**config.mk**
```make
export PLATFORM = ihp-sg13g2
export DESIGN_NAME = master_request_fifo
export DESIGN_NICKNAME = d
export VERILOG_FILES = /design/src/rtl/xbar_pkg.sv /design/src/rtl/slave_address_decoder.sv /design/src/rtl/master_request_fifo.sv
export SDC_FILE = /design/constraint.sdc
export NUM_CORES = 1
export LEC_CHECK = 0
export BUFFER_PORTS_ARGS = -buffer_cell sg13g2_buf_2
export CORE_MARGIN = 35
export CORE_UTILIZATION = 55
export CTS_CLUSTER_SIZE = 7
export DETAILED_ROUTE_END_ITERATION = 8
export PLACE_DENSITY_LB_ADDON = 0.15
export SLEW_MARGIN = 10
export SYNTH_ARGS = -nofsm -noshare
export SYNTH_HDL_FRONTEND = slang
export SYNTH_SLANG_ARGS = --single-unit
```
**constraint.sdc**
```tcl
create_clock -name ACLK -period 4.77 [get_ports ACLK]
set_clock_uncertainty 0.1 [all_clocks]
set_input_delay 0.7155 -clock ACLK [delete_from_list [all_inputs] [get_ports ACLK]]
set_output_delay 0.7155 -clock ACLK [all_outputs]
set_load 0.005 [all_outputs]
```
**src/rtl/xbar_pkg.sv**
```systemverilog
// Shared crossbar types: AXI field widths, address-channel request payload, dest width helper.
// No logic, no latency.
// No flow control; types only.
package xbar_pkg;

  localparam int AXI_ADDR_W  = 32;
  localparam int AXI_ID_W    = 4;
  localparam int AXI_LEN_W   = 8;
  localparam int AXI_SIZE_W  = 3;
  localparam int AXI_BURST_W = 2;

  // Head payload presented to the forward arbiters; decerr routes the request to the error path
  typedef struct packed {
    logic [AXI_ADDR_W-1:0]  addr;
    logic [AXI_ID_W-1:0]    id;
    logic [AXI_LEN_W-1:0]   len;
    logic [AXI_SIZE_W-1:0]  size;
    logic [AXI_BURST_W-1:0] burst;
    logic                   decerr;
  } req_t;

  // A single-slave crossbar still carries a 1-bit destination field
  function automatic int dest_width(input int n);
    return (n > 1) ? $clog2(n) : 1;
  endfunction

endpackage

```
**src/rtl/slave_address_decoder.sv**
```systemverilog
// Maps the slave-select address field to a destination slave index and a decode-error flag.
// Combinational, zero latency.
// No flow control; caller supplies only the select field.
module slave_address_decoder
  import xbar_pkg::*;
#(
  parameter int slaves = 2
) (
  input  logic [dest_width(slaves)-1:0] i_sel,
  output logic [dest_width(slaves)-1:0] o_dest,
  output logic                          o_decerr
);

  localparam int DW = dest_width(slaves);

  // Unmapped select values are steered to the last slave, whose path answers DECERR
  assign o_decerr = (32'(i_sel) >= 32'(slaves));
  assign o_dest   = o_decerr ? DW'(slaves - 1) : i_sel;

endmodule

```
**src/rtl/master_request_fifo.sv**
```systemverilog
// Per-master AXI address request queue with push-time slave decode, head fed to all forward arbiters.
// Push visible at head one cycle later (no fall-through); pop advances head one cycle later.
// AxREADY = ~full from registered count only; a full queue refuses pushes even while popping.
module master_request_fifo
  import xbar_pkg::*;
#(
  parameter int slaves        = 2,
  parameter int depth         = 4,
  parameter int addr_width    = AXI_ADDR_W,
  parameter int id_width      = AXI_ID_W,
  parameter int slave_sel_lsb = 28
) (
  input  logic                          ACLK,
  input  logic                          ARESET,
  input  logic                          AxVALID,
  output logic                          AxREADY,
  input  logic [addr_width-1:0]         AxADDR,
  input  logic [id_width-1:0]           AxID,
  input  logic [AXI_LEN_W-1:0]          AxLEN,
  input  logic [AXI_SIZE_W-1:0]         AxSIZE,
  input  logic [AXI_BURST_W-1:0]        AxBURST,
  output logic                          fifo_empty,
  output logic [dest_width(slaves)-1:0] slave_dest,
  output req_t                          head_req,
  input  logic                          pop,
  output logic [$clog2(depth+1)-1:0]    count,
  output logic                          pop_err
);

  localparam int DW = dest_width(slaves);
  localparam int PW = $clog2(depth);
  localparam int CW = $clog2(depth + 1);

  logic [PW-1:0] r_wr_ptr;
  logic [PW-1:0] r_rd_ptr;
  logic [CW-1:0] r_count;
  logic          r_pop_err;
  req_t          r_head_req;
  logic [DW-1:0] r_head_dest;
  req_t          r_mem_req  [depth];
  logic [DW-1:0] r_mem_dest [depth];

  logic          w_push;
  logic          w_pop;
  logic [PW-1:0] w_rd_ptr_nxt;
  logic [CW-1:0] w_left;
  req_t          w_new_req;
  logic [DW-1:0] w_new_dest;
  logic          w_new_decerr;
  req_t          w_head_req_nxt;
  logic [DW-1:0] w_head_dest_nxt;

  assign fifo_empty   = (r_count == '0);
  assign AxREADY      = (r_count != CW'(depth));
  assign w_push       = AxVALID & AxREADY;
  assign w_pop        = pop & ~fifo_empty;
  assign w_rd_ptr_nxt = r_rd_ptr + PW'(w_pop);
  assign w_left       = r_count - CW'(w_pop);

  slave_address_decoder #(
    .slaves (slaves)
  ) u_decoder (
    .i_sel    (AxADDR[slave_sel_lsb +: DW]),
    .o_dest   (w_new_dest),
    .o_decerr (w_new_decerr)
  );

  assign w_new_req = '{addr: AxADDR, id: AxID, len: AxLEN, size: AxSIZE,
                       burst: AxBURST, decerr: w_new_decerr};

  // Next head: surviving entry after the pop, else the entry being pushed into an empty queue, else hold
  always_comb begin
    w_head_req_nxt  = r_head_req;
    w_head_dest_nxt = r_head_dest;
    if (w_left != '0) begin
      w_head_req_nxt  = r_mem_req[w_rd_ptr_nxt];
      w_head_dest_nxt = r_mem_dest[w_rd_ptr_nxt];
    end else if (w_push) begin
      w_head_req_nxt  = w_new_req;
      w_head_dest_nxt = w_new_dest;
    end
  end

  // Storage array is not reset; only entries between the pointers are ever read
  always_ff @(posedge ACLK) begin
    if (w_push) begin
      r_mem_req[r_wr_ptr]  <= w_new_req;
      r_mem_dest[r_wr_ptr] <= w_new_dest;
    end
  end

  // Pointers, occupancy, sticky pop error and registered head outputs
  always_ff @(posedge ACLK or posedge ARESET) begin
    if (ARESET) begin
      r_wr_ptr    <= '0;
      r_rd_ptr    <= '0;
      r_count     <= '0;
      r_pop_err   <= 1'b0;
      r_head_req  <= '0;
      r_head_dest <= '0;
    end else begin
      if (w_push) r_wr_ptr <= r_wr_ptr + PW'(1);
      r_rd_ptr    <= w_rd_ptr_nxt;
      r_count     <= r_count + CW'(w_push) - CW'(w_pop);
      if (pop && fifo_empty) r_pop_err <= 1'b1;
      r_head_req  <= w_head_req_nxt;
      r_head_dest <= w_head_dest_nxt;
    end
  end

  assign head_req   = r_head_req;
  assign slave_dest = r_head_dest;
  assign count      = r_count;
  assign pop_err    = r_pop_err;

endmodule

```
# Yosys cells after proc, flatten, opt, wreduce, memory -nomap -nowiden
# Memory sizes are Yosys's and may differ from the RTL's.
# Index checks and enable logic that the tools add are counted.
# totals
regBits,59
mem_bits_rw,200
input_bits,53
output_inout_bits,57
elab_cells,32
memories,2
# classes
n_addsub,5
eq_ne,1
mux,6
bitwise_logic,3
n_reduce_logical,4
# memory_table
name,depth,width,read_ports,rd_ports_with_merged_regs,wr,line_no,rtl
r_mem_req,4,49,1,0,1,master_request_fifo.sv:40,req_t r_mem_req [depth];
r_mem_dest,4,1,1,0,1,master_request_fifo.sv:41,logic [DW-1:0] r_mem_dest [depth];
# op_table
op,count
two-way mux 50 bit,2
subtractor 3 x 1 -> 3 bit,2
two-way mux 1 bit,4
adder 3 x 1 -> 3 bit,1
zero test 3 bit,1
"!= test 3 bit, second input constant",1
nonzero test 3 bit,1
adder 2 x 1 -> 2 bit,1
"adder 2 x 1 -> 2 bit, second input constant",1
AND 1 bit,2
nonzero test 2 bit,1
logical AND 1 bit,1
NOT 1 bit,1

# Depth between registers and ports, before layout
# Gate-level depths: netlist (run 1).
# logic_depth
word_depth,6
mapped_depth,10
ltp_nobuf,5

# Cells and area by module
# Synthesis (run 1) repeated with hierarchy kept, for this count alone.
# unflattened
cells_unflattened,1041
hier_area_um2,22924.9
# modules_own_cells
mod,n_inst,cells_per_inst,area_per_inst_um2,seq_area_each_um2
master_request_fifo,1,1038,22903.2,12884.1
slave_address_decoder,1,3,21.8,0.0

# Least setup slack after synthesis (run 1)
# OpenSTA, ideal clock, no wires.
# synth_path
kind,input -> register
startpoint,input port AxVALID
endpoint,memory r_mem_req[1][38] (netlist bit)
setup_ns,0.122
arrival_ns,1.510
t_required_ns,4.548
path_slack_ns,3.039
path_stages,9
path_buffers,4
cell_sequence,inv_1 a21oi_1 buf_2 nand2_1 nor2_1 buf_2 buf_4 buf_8 mux2_1
# synth_via
elab_chain_cells,3
# synth_rtl
item,line_no,rtl
from (decl),master_request_fifo.sv:15,"input logic AxVALID,"
AND 1 bit,master_request_fifo.sv:55,assign w_push = AxVALID & AxREADY;
two-way mux 1 bit,master_request_fifo.sv:86,if (w_push) begin
two-way mux 1 bit (not written as such),master_request_fifo.sv:87,r_mem_req[r_wr_ptr] <= w_new_req;
to (decl),master_request_fifo.sv:40,
# Every way passes these cells.

# Worst setup path in the final report (run 1)
# layout_path
startpoint,input port pop
endpoint,register r_head_req (netlist bit head_req[5])
# layout_via
elab_chain_cells,4
word_cells_on_any_way,7
cone_classes,2 x add/sub; 1 x mux; 1 x bitwise; 2 x reduce/logical; 1 x memory
# layout_rtl
item,line_no,rtl
from (decl),master_request_fifo.sv:25,"input logic pop,"
AND 1 bit (*),master_request_fifo.sv:56,assign w_pop = pop & ~fifo_empty;
adder 2 x 1 -> 2 bit or subtractor 3 x 1 -> 3 bit (tied branches),"master_request_fifo.sv:57, master_request_fifo.sv:58",
memory read (4 x 49 bit) or nonzero test 3 bit (tied branches),n/a,
two-way mux 50 bit or nonzero test 2 bit (tied branches),n/a,
to (signal assigned),master_request_fifo.sv:106,r_head_req <= w_head_req_nxt;
to (decl),master_request_fifo.sv:38,req_t r_head_req;
# Every way passes the cells marked *; elsewhere a longest branch is shown, timed or not.
# A chain may end at the register's enable or synchronous reset.

==> flow_summary.yaml, run 1 <==
setup_path:
  cp.required_ns: 4.82
  worstPathArrival_ns: 2.41
  regToRegStartpoint: "count[0]$_DFF_PP0_"
  worstSetupPathType: "input port to register"
  worstPathMaxFanout: 8
  critPathLaunchType: "input port"
  crit_path_end_kind: "register"
  ff2ff_path_depth: 8
  regToRegEndpoint: "head_req[5]$_DFFE_PP0P_"
  r2r_setup_slack_ns: 2.49
grt:
  grt_use_metal2_pct: 16.9
  gr-usage-metal3_pct: 11.4
  grt_pass1_wl_mm: 59.6
  grt_usage_pct: 6.97
  metal4_usage_pct: 0.134
  grt_antenna_before_repair: 0
  grt_max_degree: 9
  grt.busiest_layer: "Metal2"
  grt-ovfl-total: 0
  first_global_vias: 8434
timing:
  slew_headroom_pct: 69.1
  max_freq_ghz: 0.423
  holdWs_ns: 0.181
  drv_fanout: 0
  final.min_clock_period_ns: 2.36
  setup_viol: 0
  fin_tns_setup_ns: 0
  tightest_slew_ns: 0.774
  hold_viol: 0
  rsz0062_at_grt: "false"
  finalCritPeriodShare_pct: 49.5
  slew_viol_final: 0
min_path:
  hp-start: "pop_err$_DFFE_PP0P_"
  min_to: "pop_err$_DFFE_PP0P_"
  hold_depth: 1
  hold_class: "register to register"
cts:
  cts_resized: 0
  clock_latency_ns: 0.31
  cts_root_buffer: "buf_8"
  hold_buffers: 0
  cts_tree: "done"
  cts_buffer_depth: 3
  cts_setup_buffers: 0
  clock-sinks: 253
  numCtsBuffers: 46
  h-tree-depth: 3
  cts.clk_slew.worst_paths_ns: 0.03
drt:
  drt_iter0_markers: 274
  drc_errors: 0
  routed_wirelength_mm: 38.7
  dr_wl_metal4_microns: 470
  viasPerCell: 5.46
  num_vias: 7507
  wl_metal3_mm: 17.3
  drt-metal2-wl_mm: 20.9
  wl_per_cell_microns: 28.1
  dr.pass1.iters: 4
  ant_nets: 0
pwr:
  p_int_uw: 7380
  clkPwrFrac_pct: 21.4
  power.share.switching_pct: 22.7
  leakagePower_uw: 0.996
  p_sw_uw: 2160
  pwr-share-comb_pct: 29.0
  seq_power_share_pct: 49.7
  powerDensity_mw_per_mm2: 363
  ir_drop_v: 0.00607
synth:
  post-synth-top-count-cell: "mux2_1"
  yosysUniqueCellTypes: 24
  syn-cell-area_sq_mm: 0.0220
  ys_seq_area_share_pct: 56.4
  yosys_register_bits: 253
  syn_inst: 1004
  synth_largest_area_cell: "dfrbpq_1"
  synthFlopType: "dfrbpq_1"
  yosysTopAreaCellShare_pct: 56.4
  ys_warn_count: 1
  avgSynthCellArea_sq_um: 21.9
  synth_common_cells: "mux2_1, dfrbpq_1, inv_1"
  yosys-top-cells-area: "dfrbpq_1, mux2_1, inv_1"
floorplan:
  dieHeight_microns: 270
  core-area_sq_mm: 0.0392
  row_count: 52
  die_area_sq_mm: 0.0728
  die_w_microns: 270
  initial_core_util_pct: 56.0
  taps: 0
  pin_count: 110
placement:
  portBuffers: 108
  dp_hpwl_mm: 29.0
  finalWeightedCongestion: 0.502
layout:
  fill_cells: 1795
  nets: 1426
  drive_gt1_share_pct: 11.8
  diodes: 0
  syn2layout_area_growth_pct: 19.6
flow_run:
  maxCapViolations: 0
outcome:
  status: "finished, final reports clean"
-- critical path, stage by stage --
cell and delay, ns:
buf_2 0.07, nand2_1 0.06, nor2_1 0.08, xnor2_1 0.33, buf_1 0.26, buf_1 0.24, buf_1 0.26, mux2_1 0.21
a221oi_1 0.17
-- worst max path at each step --
stage,slack (ns),to,from,cells after the start
6_report,2.41,head_req[5]$_DFFE_PP0P_,pop,9
5_1_grt,2.28,head_req[26]$_DFFE_PP0P_,pop,9
4_1_cts,2.39,head_req[24]$_DFFE_PP0P_,pop,9
3_5_place_dp,2.03,head_req[26]$_DFFE_PP0P_,pop,9
3_3_place_gp,2.10,head_req[26]$_DFFE_PP0P_,pop,9
2_1_floorplan,2.75,count[0]$_DFF_PP0_,ARESET,1
-- layer usage --
metal,vias to the layer above,share of wire [%]
Metal5,-,0
Metal2,3372,54
Metal4,0,1.2
Metal1,4081,-
Metal3,54,45
-- cell usage in the layout (no fill, tap or decap), drive strengths merged --
master / count
o21ai: 5
a221oi: 50
tiehi: 196
nand3: 2
dfrbpq: 253
xor2: 2
tielo: 1
a21oi: 4
nand2b: 3
inv: 203
mux2: 343
and2: 1
nor3: 5
xnor2: 4
or3: 1
nor2: 55
nand2: 6
a21o: 1
buf: 241
-- flip-flops by register name, summed over array words and instances, names as in the netlist --
register   cells
r_wr_ptr       2
count          3
r_mem_req    196
head_req      49
r_rd_ptr       2
pop_err        1
-- per-stage QoR --
step	util (%)	worst slack (ns)	instances	total power [uW]	area (sq um)
2_1_floorplan	-	2.75	1199	6930	23400
3_3_place_gp	61.7	2.10	1325	7480	24200
3_5_place_dp	61.7	2.03	1325	7560	24200
4_1_cts	67.0	2.39	1376	9610	26300
5_1_grt	67.0	2.28	1376	10000	26300
6_report	67.0	2.41	1376	9540	26300
-- power groups by stage --
stage,clock [uW],combinational (uW),sequential [uW]
floorplan,0,2290,4650
global placement,0,2730,4750
detailed placement,0,2800,4760
CTS,2050,2810,4750
global route,2130,3060,4820
finish,2040,2760,4740
-- layout make-up --
class                      count  area (sq um)  area share [%]
clock buffer                  50          2070            7.88
sequential                   253         12400            47.2
tie                          197          1430            5.44
multi-input combinational    482          7690            29.3
clock inverter                 1          5.44          0.0207
inverter                     202          1100            4.18
timing repair buffer         191          1590            6.05
-- cell families after synthesis --
group | after synthesis | share of synthesized area (%)
AOI/OAI and AO/OA | 60 | 3.73
xor gates and xnor gates | 6 | 0.396
buffers and inverters | 267 | 8.54
DFF | 253 | 56.4
muxes | 343 | 28.3
other | 2 | 0.0660
and+or+nand+nor | 73 | 2.56
Note: power is estimated with default switching activity, not from simulation.
==> run 2: changes to the inputs <==
==> constraint.sdc (replaced) <==
create_clock -name ACLK -period 2.33 [get_ports ACLK]
set_clock_uncertainty 0.1 [all_clocks]
set_input_delay 0.3495 -clock ACLK [delete_from_list [all_inputs] [get_ports ACLK]]
set_output_delay 0.3495 -clock ACLK [all_outputs]
set_load 0.005 [all_outputs]
==> run 2 against run 1 <==
  * Final area grew 0.86%
  * Sequential share of layout area shrank 0.40 points
  * Flip-flop and latch count is the same
  * Clock power grew 100%
  * Wire length grew 0.24%
  * Die area is the same
  * Register-to-register slack lost 2.0 ns
  * Combinational power grew 110%
  * Critical path type is now register to register
==> flow_summary.yaml, run 2 (same netlist as run 1, synthesis figures left out) <==
flow_run:
  maxCapViolations: 0
floorplan:
  die_area_sq_mm: 0.0728
  dieHeight_microns: 270
  pin_count: 110
  initial_core_util_pct: 56.0
  taps: 0
  row_count: 52
  die_w_microns: 270
  core-area_sq_mm: 0.0392
layout:
  diodes: 0
  final_cell_mix: "mux2_1, dfrbpq_1, inv_1, tiehi, buf_2"
  multi_input_area_sq_mm: 0.00769
  mostFrequentLayoutCell: "mux2_1"
  nets: 1448
  top_register: "r_mem_req"
  syn2layout_area_growth_pct: 20.6
  largest_reg_flops: 196
  fill_cells: 1776
  drive_gt1_share_pct: 12.8
  seq_area_sq_mm: 0.0124
drt:
  dr_wl_metal4_microns: 395
  viasPerCell: 5.41
  routed_wirelength_mm: 38.7
  ant_nets: 0
  drt-metal2-wl_mm: 21.4
  wl_per_cell_microns: 27.7
  drt_iter0_markers: 315
  drc_errors: 0
  num_vias: 7561
  wl_metal3_mm: 17.0
  dr.pass1.iters: 4
setup_path:
  ff2ff_path_depth: 7
  critPathLaunchType: "register"
  crit_cells: 7
  path_delay_family: "buffers and inverters"
  worstPathArrival_ns: 1.89
  worstPathMaxFanout: 8
  path_cells: "nor2_1 > a21oi_1 > buf_1 > buf_1 > mux2_1 > nor2_1 > a221oi_1"
  crit_path_end_kind: "register"
  worstSetupPathType: "register to register"
  cp.required_ns: 2.39
  cpPeakStageDelay_ns: 0.32
  cp_num_buf_inv: 2
  cpMaxStageDelayCell: "buf_1"
grt:
  grt_usage_pct: 6.95
  grt_pass1_wl_mm: 59.4
  grt_antenna_before_repair: 0
  grt_max_degree: 9
  first_global_vias: 8336
  grt-ovfl-total: 0
timing:
  hold_viol: 0
  setup_viol: 0
  finalCritPeriodShare_pct: 78.7
  tightest_slew_ns: 0.660
  slew_viol_final: 0
  drv_fanout: 0
  max_freq_ghz: 0.545
  slew_headroom_pct: 73.7
  rsz0062_at_grt: "false"
  final.min_clock_period_ns: 1.83
  fin_tns_setup_ns: 0
placement:
  finalWeightedCongestion: 0.499
  portBuffers: 108
  dp_hpwl_mm: 29.1
cts:
  cts_buffer_depth: 3
  cts.clk_slew.worst_paths_ns: 0.02
  clock-sinks: 253
  hold_buffers: 0
  cts_setup_buffers: 0
  clock_latency_ns: 0.30
  numCtsBuffers: 46
  cts_root_buffer: "buf_8"
  cts_tree: "done"
  h-tree-depth: 3
  cts_resized: 0
pwr:
  ir_drop_v: 0.0104
  total_power_uw: 19700
  leakagePower_uw: 0.989
  powerDensity_mw_per_mm2: 742
outcome:
  status: "finished, final reports clean"
min_path:
  hold_class: "input port to register"
  hold_depth: 2
-- run 2: per-layer routing --
| metal | track usage (%) | up-vias | share of wire (%) |
|---|---|---|---|
| Metal1 | - | 4136 | - |
| Metal5 | 0 | - | 0 |
| Metal3 | 11.1 | 43 | 44 |
| Metal2 | 17.1 | 3382 | 55 |
| Metal4 | 0.116 | 0 | 1.0 |
-- run 2: report_power, final --
group	switching (uW)	total (uW)	internal, uW
Clock	1340	4170	2830
Combinational	2410	5810	3400
Sequential	730	9700	8970
Total	4480	19700	15200
-- run 2: path summary, 6_finish.rpt --
check	from	to	slack, ns
setup / recovery	count[0]$_DFF_PP0_	head_req[13]$_DFFE_PP0P_	0.50
max in group asynchronous	ARESET	head_req[46]$_DFFE_PP0P_	1.24
min in group asynchronous	ARESET	head_req[32]$_DFFE_PP0P_	0.39
hold reg to reg	pop_err$_DFFE_PP0P_	pop_err$_DFFE_PP0P_	0.18
hold / removal	AxADDR[6]	r_mem_req[3][23]$_DFFE_PP_	0.17
setup reg to reg	count[0]$_DFF_PP0_	head_req[13]$_DFFE_PP0P_	0.50
-- run 2: cell type report --
type | instances | area share (%)
tie cells | 197 | 5.39
clock inverters | 1 | 0.0205
multi-input cells | 482 | 29.0
repair buffers | 213 | 6.84
inverters | 202 | 4.15
clock buffers | 50 | 7.82
flip-flops and latches | 253 | 46.8
-- run 2: stage by stage --
step | hold WS (ns) | instances | setup slack [ns] | utilization (%) | area (sq um)
floorplan | 0.173 | 1199 | 0.673 | - | 23400
global placement | 0.173 | 1347 | 0.400 | 62.2 | 24400
detailed placement | 0.177 | 1347 | 0.369 | 62.2 | 24400
global route | 0.132 | 1398 | 0.346 | 67.5 | 26500
finish | 0.173 | 1398 | 0.496 | 67.5 | 26500
CTS | 0.144 | 1398 | 0.468 | 67.5 | 26500
==> run 3: changes to the inputs <==
==> constraint.sdc (replaced) <==
create_clock -name ACLK -period 1.9 [get_ports ACLK]
set_clock_uncertainty 0.1 [all_clocks]
set_input_delay 0.285 -clock ACLK [delete_from_list [all_inputs] [get_ports ACLK]]
set_output_delay 0.285 -clock ACLK [all_outputs]
set_load 0.005 [all_outputs]
==> run 3 against run 2 <==
  * Worst hold slack worse by 0.083 ns
  * Via count is 1.3% higher
  * Worst setup slack worse by 0.30 ns
  * Clock power is 23% higher
  * Non-clock buffer count is 6 higher
  * Largest cell class unchanged
  * Global-route usage is 0.18 points higher
  * Count of clock-buffer cells in the layout stayed put
==> flow_summary.yaml, run 3 (same netlist as run 1, synthesis figures left out) <==
placement:
  dp_hpwl_mm: 30.0
  finalWeightedCongestion: 0.499
  portBuffers: 108
  post-place-ws_ns: 0.136
timing:
  max_freq_ghz: 0.586
  tightest_slew_ns: 0.269
  fin_tns_setup_ns: 0
  finalCritPeriodShare_pct: 89.8
  final.min_clock_period_ns: 1.71
  drv_fanout: 0
  setup_viol: 0
  hold_viol: 0
  rsz0062_at_grt: "false"
  slew_headroom_pct: 89.3
  setup_ws_ns: 0.194
  slew_viol_final: 0
layout:
  nets: 1454
  largest_reg_flops: 196
  drive_gt1_share_pct: 13.8
  mostFrequentLayoutCell: "mux2_1"
  top_register: "r_mem_req"
  final_cell_mix: "mux2_1, dfrbpq_1, inv_1, tiehi, buf_2"
  fill_cells: 1763
  diodes: 0
  syn2layout_area_growth_pct: 21.2
  post-route-util_pct: 67.9
cts:
  cts_setup_buffers: 0
  clock-sinks: 253
  h-tree-depth: 3
  numCtsBuffers: 46
  hold_buffers: 0
  clock_latency_ns: 0.31
  cts_tree: "done"
  cts_root_buffer: "buf_8"
  cts.clk_slew.worst_paths_ns: 0.02
  cts_buffer_depth: 3
  cts_resized: 0
setup_path:
  r2r_setup_slack_ns: 0.19
  path_cells: "nor2_1 > a21oi_1 > buf_1 > buf_1 > mux2_1 > nor2_1 > a221oi_1"
  cp_num_buf_inv: 2
  ff2ff_path_depth: 7
  startpoint: "count[0]$_DFF_PP0_"
  worstPathMaxFanout: 8
  path_delay_family: "buffers and inverters"
  worstPathArrival_ns: 1.76
  cpMaxStageDelayCell: "buf_1"
  worstSetupPathType: "register to register"
  cpPeakStageDelay_ns: 0.29
  critPathLaunchType: "register"
  cp.required_ns: 1.96
  regToRegEndpoint: "head_req[17]$_DFFE_PP0P_"
  regToRegStartpoint: "count[0]$_DFF_PP0_"
  crit_path_end_kind: "register"
drt:
  ant_nets: 0
  num_vias: 7663
  wl_per_cell_microns: 28.2
  routed_wirelength_mm: 39.7
  viasPerCell: 5.46
  drt_iter0_markers: 332
  dr.pass1.iters: 4
  drc_errors: 0
grt:
  first_global_vias: 8424
  grt_usage_pct: 7.12
  grt_antenna_before_repair: 0
  grt_max_degree: 9
  grt-ovfl-total: 0
  grt_pass1_wl_mm: 60.7
outcome:
  status: "finished, final reports clean"
min_path:
  hold_class: "input port to register"
  hp-start: "pop"
  hold_depth: 2
  min_to: "pop_err$_DFFE_PP0P_"
floorplan:
  row_count: 52
  initial_core_util_pct: 56.0
  taps: 0
  pin_count: 110
  die_w_microns: 270
  core-area_sq_mm: 0.0392
  die_area_sq_mm: 0.0728
  dieHeight_microns: 270
pwr:
  leakagePower_uw: 0.990
  powerDensity_mw_per_mm2: 915
  ir_drop_v: 0.0107
flow_run:
  maxCapViolations: 0
## run 3: cell count changes in the layout (fill, tap and decap cells not counted), sizes merged
| cell | before | now |
|---|---|---|
| buf | 263 | 269 |
## run 3: report_power, final
group / switching (uW) / internal [uW] / total, uW
sequential: 894 / 11000 / 11900
combinational: 3040 / 4330 / 7370
clock: 1640 / 3470 / 5110
total: 5570 / 18800 / 24400
## run 3: metal layers
layer	vias to the layer above	global-route usage [%]	routed length, microns
Metal5	-	0	3
Metal3	42	11.5	17700
Metal2	3469	17.6	21700
Metal4	2	0	191
Metal1	4150	-	-
## run 3: worst reg2reg max path, stage delays in order (launching register included)
cell	delay, ns
dfrbpq_1	0.25
nor2_1	0.09
a21oi_1	0.19
buf_1	0.29
buf_1	0.30
mux2_1	0.23
nor2_1	0.06
a221oi_1	0.06
## run 3: metrics by stage
stage	instance area [sq um]	total power [uW]	instances	hold WS [ns]
global route	26600	25500	1404	0.0607
global placement	24600	19200	1353	0.172
CTS	26600	24500	1404	0.0700
detailed placement	24600	19400	1353	0.175
finish	26600	24400	1404	0.0894
floorplan	23400	17400	1199	0.173
## run 3: worst max-delay path by stage
| stage | to | slack, ns | cells past startpoint |
|---|---|---|---|
| 6_report | head_req[17]$_DFFE_PP0P_ | 0.19 | 7 |
| 5_1_grt | head_req[17]$_DFFE_PP0P_ | 0.06 | 7 |
| 4_1_cts | head_req[17]$_DFFE_PP0P_ | 0.18 | 7 |
| 3_5_place_dp | head_req[17]$_DFFE_PP0P_ | 0.14 | 8 |
| 3_3_place_gp | head_req[20]$_DFFE_PP0P_ | 0.19 | 8 |
| 2_1_floorplan | count[0]$_DFF_PP0_ | 0.31 | 1 |
## run 3: area by class of cell
class	instances	area, sq um	share of cell area [%]
Timing Repair Buffer	219	1950	7.31
Tie cell	197	1430	5.37
Multi-Input combinational cell	482	7690	28.9
Clock buffer	50	2070	7.78
Sequential cell	253	12400	46.5
Clock inverter	1	5.44	0.0204
Inverter	202	1100	4.13
